==> src/rtl/fft_rd_addr_gen.sv <==
// Read-side sequencer for a constant-geometry radix-2 FFT: issues N/2 butterfly
// reads per level and waits for the write-back path between levels.
module fft_rd_addr_gen #(
    parameter int LOG2N      = 10,
    parameter int ADDR_WIDTH = 18
) (
    input  logic                  clk,
    input  logic                  rst_n,
    input  logic                  start,
    input  logic                  abort,
    input  logic                  hold,
    input  logic                  wb_level_done,
    output logic [ADDR_WIDTH-1:0] i_rd_addr,
    output logic                  i_rd_valid,
    output logic                  first_level,
    output logic [LOG2N-2:0]      tw_addr,
    output logic                  rd_bank,
    output logic [4:0]            level,
    output logic                  busy,
    output logic                  done
);

    localparam int CW = LOG2N - 1;

    typedef enum logic [1:0] {
        IDLE    = 2'd0,
        RUN     = 2'd1,
        WAIT_WB = 2'd2
    } state_t;

    state_t                state_q, state_d;
    logic [CW-1:0]         cnt_q, cnt_d;
    logic                  last_q, last_d;
    logic [ADDR_WIDTH-1:0] addr_d;
    logic                  valid_d, first_d, bank_d, busy_d, done_d;
    logic [CW-1:0]         tw_d;
    logic [4:0]            level_d;
    logic [CW-1:0]         tw_mask;

    // Clearing the low 'level' bits of the butterfly index gives the twiddle index.
    assign tw_mask = {CW{1'b1}} << level;

    always_comb begin
        state_d = state_q;
        cnt_d   = cnt_q;
        last_d  = 1'b0;
        addr_d  = i_rd_addr;
        valid_d = 1'b0;
        first_d = first_level;
        tw_d    = tw_addr;
        bank_d  = rd_bank;
        level_d = level;
        busy_d  = busy;
        done_d  = 1'b0;

        if (abort) begin
            state_d = IDLE;
            cnt_d   = '0;
            first_d = 1'b0;
            bank_d  = 1'b0;
            level_d = '0;
            busy_d  = 1'b0;
        end else begin
            case (state_q)
                IDLE: begin
                    // A start seen while the done pulse is still showing is dropped.
                    if (start && !done) begin
                        state_d = RUN;
                        addr_d  = '0;
                        tw_d    = '0;
                        valid_d = 1'b1;
                        cnt_d   = CW'(1);
                        first_d = 1'b1;
                        bank_d  = 1'b0;
                        level_d = '0;
                        busy_d  = 1'b1;
                    end
                end
                RUN: begin
                    // last_q marks the cycle in which the final read of the level is visible.
                    if (last_q) begin
                        state_d = WAIT_WB;
                        cnt_d   = '0;
                    end else if (!hold) begin
                        addr_d  = ADDR_WIDTH'(cnt_q);
                        tw_d    = cnt_q & tw_mask;
                        valid_d = 1'b1;
                        cnt_d   = cnt_q + CW'(1);
                        last_d  = (cnt_q == {CW{1'b1}});
                    end
                end
                WAIT_WB: begin
                    if (wb_level_done) begin
                        if (level == 5'(LOG2N - 1)) begin
                            state_d = IDLE;
                            done_d  = 1'b1;
                            busy_d  = 1'b0;
                            level_d = '0;
                            bank_d  = 1'b0;
                            first_d = 1'b0;
                        end else begin
                            state_d = RUN;
                            level_d = level + 5'd1;
                            bank_d  = ~rd_bank;
                            first_d = 1'b0;
                            addr_d  = '0;
                            tw_d    = '0;
                            valid_d = 1'b1;
                            cnt_d   = CW'(1);
                        end
                    end
                end
                default: state_d = IDLE;
            endcase
        end
    end

    always_ff @(posedge clk) begin
        if (!rst_n) begin
            state_q     <= IDLE;
            cnt_q       <= '0;
            last_q      <= 1'b0;
            i_rd_addr   <= '0;
            i_rd_valid  <= 1'b0;
            first_level <= 1'b0;
            tw_addr     <= '0;
            rd_bank     <= 1'b0;
            level       <= '0;
            busy        <= 1'b0;
            done        <= 1'b0;
        end else begin
            state_q     <= state_d;
            cnt_q       <= cnt_d;
            last_q      <= last_d;
            i_rd_addr   <= addr_d;
            i_rd_valid  <= valid_d;
            first_level <= first_d;
            tw_addr     <= tw_d;
            rd_bank     <= bank_d;
            level       <= level_d;
            busy        <= busy_d;
            done        <= done_d;
        end
    end

endmodule

==> config.mk <==
export PLATFORM = ihp-sg13g2
export DESIGN_NAME = fft_rd_addr_gen
export DESIGN_NICKNAME = d
export VERILOG_FILES = /design/src/rtl/fft_rd_addr_gen.sv
export SDC_FILE = /design/constraint.sdc
export NUM_CORES = 1
export LEC_CHECK = 0
export ABC_CLOCK_PERIOD_IN_PS = 1300
export BUFFER_PORTS_ARGS = -buffer_cell sg13g2_buf_4
export CAP_MARGIN = 5
export CORE_UTILIZATION = 35
export CTS_BUF_LIST = sg13g2_buf_8 sg13g2_buf_16
export DETAILED_ROUTE_END_ITERATION = 6
export GPL_TIMING_DRIVEN = 0
export PLACE_DENSITY_LB_ADDON = 0.1
export REMOVE_ABC_BUFFERS = 1
export SLEW_MARGIN = 10
export SYNTH_ARGS = -nofsm -noshare
export SYNTH_HDL_FRONTEND = slang
export SYNTH_SLANG_ARGS = --single-unit
==> constraint.sdc <==
create_clock -name clk -period 1.3 [get_ports clk]
set_clock_uncertainty 0.15 [all_clocks]
set_input_delay 0.065 -clock clk [delete_from_list [all_inputs] [get_ports clk]]
set_output_delay 0.065 -clock clk [all_outputs]
set_load 0.01 [all_outputs]
### Yosys cells after proc, flatten, opt, wreduce, memory -nomap -nowiden

Index checks and enable logic that the tools add are counted.

* flip-flop bits (word level): 49
* output and inout port bits: 37
* logic and storage cells: 90
* bits of input ports: 6

* shifts and indexed selects: 1
* mux-type cells: 44
* add/sub/neg operators: 2
* reductions and logical operators: 13
* equal/unequal tests: 12
* bitwise gates (word level): 7

Operator list (count)
* $mux W18: 5
* $mux W9: 10
* $pmux W18 S3: 1
* $pmux W9 S3: 2
* $mux W5: 3
* $mux W1: 14
* $ne A2 B2 Y1 const B: 7
* $pmux W5 S2: 1
* $add A9 B1 Y9 const B: 1
* $and A9 B9 Y9: 1
* $eq A9 B9 Y1 const B: 1
* $shl A9 B5 Y9 const A: 1
* $reduce_and A7 Y1: 1
* $mux W2: 3
* $not A1 Y1: 6
* $pmux W1 S2: 3
* $pmux W2 S3: 1
* $reduce_and A3 Y1: 2
* $add A5 B1 Y5 const B: 1
* $eq A5 B4 Y1 const B: 1
* $reduce_and A5 Y1: 1
* $reduce_or A5 Y1: 1
* $reduce_and A4 Y1: 1
* $reduce_or A4 Y1: 1
* other kinds (10): 10

### Logic depth before layout (Yosys ltp)

Gate-level depths: netlist of run 1.

* depth in word-level cells: 5
* gate-level depth with buffers: 8
* gate-level depth less buffers: 5

### Least setup slack after synthesis of run 1

OpenSTA, ideal clock, no wires.

* kind: register to register
* from: reg level[0]
* to: reg tw_addr[8]
* library setup time: 126 ps
* path buffers: 3
* path slack: 51 ps
* clock period less this slack: 1249 ps
* data required time: 1024 ps
* arrival: 973 ps
* stages on the path, launching flop included: 9
* path through: dfrbpq_1 > buf_8 > nand3b_1 > nand3b_1 > buf_4 > nand3_1 > buf_4 > or4_1 > a21oi_1

* word-level cells in the longest chain between the ends: 5
* elaborated cells on any way between the ends: 8
* classes of those cells: 2 x eq/ne; 1 x shift; 3 x mux; 1 x bitwise; 1 x reduce/logical

RTL lines
* start: declaration: line 18 `output logic [4:0] level,`
* start signal: assignment: line 140 `level <= level_d;`
* $shl A9 B5 Y9: line 41 `assign tw_mask = {CW{1'b1}} << level;`
* $and A9 B9 Y9: line 86 `tw_d = cnt_q & tw_mask;`
* $mux W9: line 84 `end else if (!hold) begin`
* $mux W9: line 81 `if (last_q) begin`
* $pmux W9 S3: line 64 `case (state_q)`
* end signal: assignment: line 138 `tw_addr <= tw_d;`
* end: declaration: line 16 `output logic [LOG2N-2:0] tw_addr,`

Several ways; a longest one is shown, not always the timed one. The select of a mux whose other input is x is not followed.
A chain may end at the register's enable or synchronous reset.

### Worst setup path after layout of run 1

* from: reg state_q[0]
* to: reg tw_addr[4]

* word-level cells in the longest chain between the ends: 3
* elaborated cells on any way between the ends: 11
* classes of those cells: 7 x eq/ne; 1 x mux; 3 x reduce/logical

RTL lines
* start: declaration: line 31 `state_t state_q, state_d;`
* start signal: assignment: line 132 `state_q <= state_d;`
* $eq A2 B2 Y1 (tied with other cells): line 64
* $ne A2 B2 Y1 (no source line) or $reduce_bool A3 Y1 (tied branches)
* $reduce_and A7 Y1 (no source line)

Several ways; a longest one is shown, not always the timed one.

==> results by group, run 1 <==
Synth
  • Syn Area/Cell: ~16 um2
  • #FFs+latches synth: 40
  • Count leader, synth: dfrbpq_1
  • Syn. warnings: 1
  • Mapped Cells: 240
  • Syn Std Cell Area: ~3800 um2
  • Synth cell count leaders: dfrbpq_1 (40), nor2_1 (28), a21oi_1 (27)
  • Synth Flop Type: dfrbpq_1
  • Yosys top cell by area: dfrbpq_1
  • Register area share after synthesis: between 50% and 60%
  • Top cell type's share of synthesized area: between 50% and 60%
  • Distinct cells, synth: 32
  • Top post-synthesis cells by area: dfrbpq_1 (51%), a21oi_1 (6.4%), nor2_1 (5.3%)

Setup path
  • Worst path bufs/invs: 5
  • Slowest cell on crit path: dfrbpq_2
  • Crit path DAT: about 1.3 ns
  • Critical path class: flop to flop
  • Cell mode on critical path: buf_8
  • Crit path required time: around 1.2 ns
  • Cell family with most CP delay: buffers and inverters
  • Crit path launch type: flop
  • Crit end category: flop
  • CP Max Fanout: 8
  • Critical path, cell by cell: buf_8 -> buf_8 -> nor2b_2 -> nand3b_1 -> buf_2 -> buf_1 -> and3_2 -> buf_8 -> nand4_1 -> a21oi_1
  • CP max stage delay: around 0.19 ns

CTS
  • Clock tree buffer depth: 2
  • CTS root buffer: buf_8
  • Clock slew at reported path FFs: roughly 0.030 ns
  • Number of CTS-inserted buffers: 9
  • Worst skew pair latency: roughly 0.17 ns
  • CTS HTree Levels: 3
  • CTS tree: built
  • CTS sink count: 40

Drt
  • Via count: between 1500 and 2000
  • Post-route ant nets: 0
  • WL final: between 7000 and 8000 um
  • DRT Pass-1 Iters: 4
  • WL/cell: 21.7 um
  • DRC violations left: 0
  • DRT iter0 DRCs: 81
  • Vias per std cell: 5.32

Hold path
  • Tightest Hold Check Type: input port to flop

STA
  • Final setup violating endpoints: 22
  • Tmin final: around 1.4 ns
  • Final period utilization: 105%
  • Post-Route Setup TNS: -0.462 ns
  • Slew Limit Fails: 0
  • Post-route worst setup slack: -0.0588 ns
  • Pins over their fanout limit: 0
  • Worst slew pin tran: about 0.27 ns
  • Fin Hold WS: roughly 0.018 ns
  • Fmax: 0.736 GHz
  • Unrepaired setup endpoints after global routing: true
  • Final Hold Fails: 0
  • Rel. slew slack: about nine tenths

Placed design
  • Placed instance area: about 4500 um2
  • Post-placement setup slack: -0.421 ns
  • Placed Cells incl. Taps: 317
  • Hpwl dp: between 5000 and 6000 um
  • Routability cong.: between 0.4 and 0.5
  • Port Buf Inserts: 33

Layout
  • Share of post-route cells with drive strength above 1: 27.6%
  • Final nets: 370
  • Area growth, synth to finish: 39.5%
  • Finished Cell Area: around 5400 um2
  • Layout fillers: 640
  • Non-Filler Instances: 362
  • Diodes inserted: 0

GRT
  • First-pass GRT wire length: 12300 um
  • Total congestion overflow: 0
  • Initial antenna violation count: 0
  • Vias in the first global route: about 1900
  • Largest net degree at the start of global routing: 9
  • Overall Global Routing Usage: 5.77%

Power
  • P per Cell Area: roughly 500 nW/um2
  • Clk pwr share: a little under a third
  • Lkg Pwr: between 0.3 and 0.4 uW
  • Peak supply drop: around 5.5 mV
  • Net Sw Power: ~410 uW
  • Internal power: between 2000 and 2500 uW
  • Flop pwr share: 63.2%
  • Switching share of power: between 10% and 20%
  • Share of total power in combinational logic: a little over 6%

Outcome
  • Outcome: finished, violations left
  • Violated checks: negative setup slack

Floorplanning
  • Row cnt: 27
  • Tapcell Cnt: 0
  • Die X: roughly 140 um
  • Core footprint: 10600 um2
  • Initial core utilization: approximately 36%
  • Die ar.: 19500 um2
  • Boundary Pins: 43
  • DIE HEIGHT: approximately 140 um

Job
  • Max-cap violations: 0
layer usage:
metal / wire, um / vias up / global-route usage, %
Metal1: - / 1044 / -
Metal2: 4140 / 837 / 14.3
Metal3: 3370 / 45 / 9.26
Metal4: 349 / 0 / 0.120
Metal5: 0 / - / 0
power groups by stage:
stage,clock network (uW),logic [uW],registers (uW)
after floorplan,0,63.0,1700
after global placement,0,101,1700
after detailed placement,0,114,1700
after CTS,842,156,1680
after global routing,886,184,1680
final,815,166,1680
worst register-to-register path: cells and delay by family, from the launching register on:
family | cells | stage delay (ns)
AOI/OAI and AO/OA | 1 | 0.09
buffers and inverters | 5 | 0.40
DFF | 1 | 0.19
and+or+nand+nor | 4 | 0.40
sequential cells by signal, summed over array words and instances, names as in the netlist:
signal,flops
first_level,1
cnt_q,9
i_rd_addr,9
busy,1
last_q,1
state_q,2
done,1
rd_bank,1
level,5
tw_addr,9
i_rd_valid,1
cell families after synthesis:
kind of cell              Yosys count  synth area share [%]
and+or+nand+nor                   119                  27.6
AOI/OAI and AO/OA                  43                  10.4
DFF                                40                  51.1
buffers and inverters              27                  7.14
xor gates and xnor gates            9                  3.40
other                               2                 0.378
area by class of cell:
type                            instances  area (um2)  area share, %
Sequential cell                        40        1970           36.8
Timing Repair Buffer                   88        1080           20.2
Clock buffer                            9         212           3.97
Tie cell                               49         356           6.64
Multi-Input combinational cell        171        1700           31.8
Inverter                                5        29.0          0.542
path summary, 6_finish.rpt:
| path | from | end | slack (ns) | depth (start not counted) |
|---|---|---|---|---|
| setup / recovery | state_q[0] | tw_addr[4] | -0.06 | 10 |
| hold / removal | wb_level_done | done | 0.02 | 3 |
| setup reg to reg | state_q[0] | tw_addr[4] | -0.06 | 10 |
| hold reg to reg | i_rd_addr[7] | i_rd_addr[7] | 0.14 | 2 |
timing repair:
| item | in CTS | in global routing |
|---|---|---|
| hold buffers | 3 | 0 |
| gates resized for setup | 42 | 21 |
| endpoints found under the setup margin | 31 | 32 |
| setup buffers | 29 | 11 |
| pin swaps | 15 | 16 |
| hold endpoints to repair | 2 | 0 |
| cloned | 0 | 0 |
placed cells by master (no fill, tap or decap), types with 6 or more instances in the layout:
master	n
a21oi_2	7
tiehi	40
dfrbpq_2	6
a21oi_1	20
nand4_1	11
buf_1	33
buf_4	35
nand2_1	12
buf_8	18
xor2_1	8
nor2_1	24
nor3_1	9
buf_2	8
nand3_1	13
o21ai_1	12
dfrbpq_1	34
tielo	9
nand2_2	14
through the flow:
stage,utilization (%),total power [uW]
3_3_place_gp,41.5,1800
3_5_place_dp,42.8,1810
4_1_cts,49.0,2680
2_1_floorplan,-,1760
6_report,50.3,2670
5_1_grt,50.3,2760
Power figures use the tool's default switching activity.
==> run 2: changes to the inputs <==
--- a/config.mk
+++ b/config.mk
@@ -12,8 +12,8 @@
 export CTS_BUF_LIST = sg13g2_buf_8 sg13g2_buf_16
 export DETAILED_ROUTE_END_ITERATION = 6
 export GPL_TIMING_DRIVEN = 0
+export HOLD_SLACK_MARGIN = 0.02
 export PLACE_DENSITY_LB_ADDON = 0.1
-export REMOVE_ABC_BUFFERS = 1
 export SLEW_MARGIN = 10
 export SYNTH_ARGS = -nofsm -noshare
 export SYNTH_HDL_FRONTEND = slang
==> run 2 against run 1 <==
The flow still finishes with violations (negative setup slack). Flip-flop and latch count unchanged. Maximum frequency is 6.1% lower. Setup slack lost 0.088 ns. Sequential share of layout area is 3.6 points lower. Clock power increased by 0.7%.
==> results by group, run 2 (synthesized netlist as in run 1, its figures left out) <==
Setup path
  • RR Startpoint: state_q[0]
  • RR Endpoint: tw_addr[8]
  • R2R cell count: 10 (unchanged)
  • CP Max Fanout: 8 (unchanged)
  • Worst path bufs/invs: 5 (unchanged)
  • Crit path launch type: flop
  • Cell mode on critical path: buf_4
  • Crit path DAT: 1.34 ns (+0.09 ns)
  • Critical path, cell by cell: buf_2 -> nand2b_1 -> a22oi_1 -> buf_4 -> buf_8 -> nand3_1 -> buf_4 -> buf_16 -> or4_1 -> a21oi_2
  • Crit end category: flop
  • Slowest cell on crit path: dfrbpq_2
  • Crit path required time: 1.20 ns (about the same)
  • R2r setup slk: -0.15 ns (-0.09 ns)
  • Critical path class: flop to flop
  • Crit path from: state_q[0]
  • Cell family with most CP delay: buffers and inverters
  • CP max stage delay: 0.19 ns (about the same)

Power
  • P per Cell Area: 461 nW/um2 (-7.5%)
  • Tot Pwr: 2740 uW (+2.7%)
  • Peak supply drop: 9.96 mV (+80%)
  • Lkg Pwr: 0.331 uW (-7.8%)

Floorplanning
  • Row cnt: 27 (unchanged)
  • Core footprint: 10600 um2 (unchanged)
  • Tapcell Cnt: 0 (unchanged)
  • Die X: 140 um (unchanged)
  • DIE HEIGHT: 140 um (unchanged)
  • Initial core utilization: 36.1% (unchanged)
  • Boundary Pins: 43 (unchanged)
  • Die ar.: 19500 um2 (unchanged)

Drt
  • Vias per std cell: 5.04 (-5.2%)
  • Post-route ant nets: 0 (unchanged)
  • DRT Pass-1 Iters: 4 (unchanged)
  • DRC violations left: 0 (unchanged)
  • WL/cell: 21.7 um (about the same)
  • WL final: 8520 um (+8.4%)
  • Via count: 1977 (+2.6%)
  • DRT iter0 DRCs: 91 (+12%)

CTS
  • Clock tree buffer depth: 2 (unchanged)
  • Number of CTS-inserted buffers: 9 (unchanged)
  • Clock slew at reported path FFs: 0.03 ns (about the same)
  • Worst skew pair latency: 0.17 ns (about the same)
  • CTS root buffer: buf_8
  • CTS HTree Levels: 3 (unchanged)
  • CTS sink count: 40 (unchanged)
  • CTS tree: built

Placed design
  • Hpwl dp: 5920 um (-0.21%)
  • Port Buf Inserts: 33 (unchanged)
  • Routability cong.: 0.464 (-6.2%)

GRT
  • Total congestion overflow: 0 (unchanged)
  • First-pass GRT wire length: 12600 um (+2.3%)
  • Initial antenna violation count: 0 (unchanged)
  • Overall Global Routing Usage: 5.82% (+0.052 points)
  • Vias in the first global route: 2033 (+5.1%)
  • Largest net degree at the start of global routing: 9 (unchanged)

Layout
  • Fin util: 55.9% (+5.6 points)
  • Layout fillers: 620 (-3.1%)
  • Area growth, synth to finish: 54.9%
  • Share of post-route cells with drive strength above 1: 28.1% (+0.44 points)
  • Most common cell after layout, fill and taps aside: buf_1
  • Most frequent cells in the layout: buf_1 (46), tiehi (40), buf_4 (38), dfrbpq_1 (33)
  • Diodes inserted: 0 (unchanged)
  • Final nets: 400 (+8.1%)
  • Top flop regs: cnt_q (9), i_rd_addr (9), tw_addr (9)

STA
  • Final period utilization: 111% (+6.8 points)
  • Post-route worst setup slack: -0.147 ns (-0.0879 ns)
  • Tmin final: 1.45 ns (+0.0879 ns)
  • Final Hold Fails: 0 (unchanged)
  • Unrepaired setup endpoints after global routing: true
  • Worst slew pin tran: 0.210 ns (-0.0615 ns)
  • Rel. slew slack: 91.6% (+2.5 points)
  • Final setup violating endpoints: 24 (+9.1%)
  • Fin Hold WS: 0.0208 ns (+0.00237 ns)
  • Post-Route Setup TNS: -1.83 ns (-1.37 ns)
  • Fmax: 0.691 GHz (-6.1%)
  • Slew Limit Fails: 0 (unchanged)
  • Pins over their fanout limit: 0 (unchanged)

Hold path
  • Tightest Hold Check Type: input port to flop
  • Hold path startpoint: wb_level_done
  • Hold worst-path end: i_rd_valid
  • Hold depth: 4 (+1)

Job
  • Max-cap violations: 0 (unchanged)

Outcome
  • Outcome: finished, violations left
  • Violated checks: negative setup slack
[run 2: area by class of cell]
type / count / area, um2 / share of cell area (%)
Sequential cell: 40 / 1970 / 33.2
Buffer: 17 / 210 / 3.54
Tie cell: 49 / 356 / 5.98
Inverter: 5 / 32.7 / 0.549
Clock buffer: 9 / 212 / 3.57
Timing Repair Buffer: 101 / 1460 / 24.6
Multi-Input combinational cell: 171 / 1700 / 28.6
[run 2: what timing repair did]
action,4_1_cts,5_1_grt
hold endpoints to repair,7,1
hold buffers,4,1
endpoints found under the setup margin,35,36
pin swaps,21,22
setup buffers,29,27
resized for setup,48,44
[run 2: how the worst max path moves through the flow]
stage,endpoint,depth (start not counted)
after floorplan,tw_addr[8],8
after detailed placement,tw_addr[8],11
after CTS,cnt_q[0],11
final,tw_addr[8],10
after global routing,tw_addr[8],10
after global placement,cnt_q[8],5
[run 2: stage by stage]
stage	cells	instance area, um2	worst slack (ns)
detailed placement	334	4760	-0.547
floorplan	287	4180	0.0512
finish	392	5940	-0.147
CTS	369	5450	-0.123
global route	392	5940	-0.230
global placement	320	4660	-0.110
[run 2: tightest hold or removal path: cells and delay by family]
family          cells  cell delay, ns
simple gates        2            0.10
buf+inv             1            0.06
compound gates      1            0.07
[run 2: layer usage]
layer,global-route usage (%),routed length (um),up-vias
Metal5,0,0,-
Metal3,9.31,3620,30
Metal4,0,153,0
Metal2,14.6,4750,840
Metal1,-,-,1107
[run 2: power by group]
part / internal, uW / switching, uW / total (uW)
Clock: 507 / 313 / 821
Combinational: 126 / 108 / 234
Sequential: 1680 / 5.59 / 1680
Total: 2310 / 426 / 2740
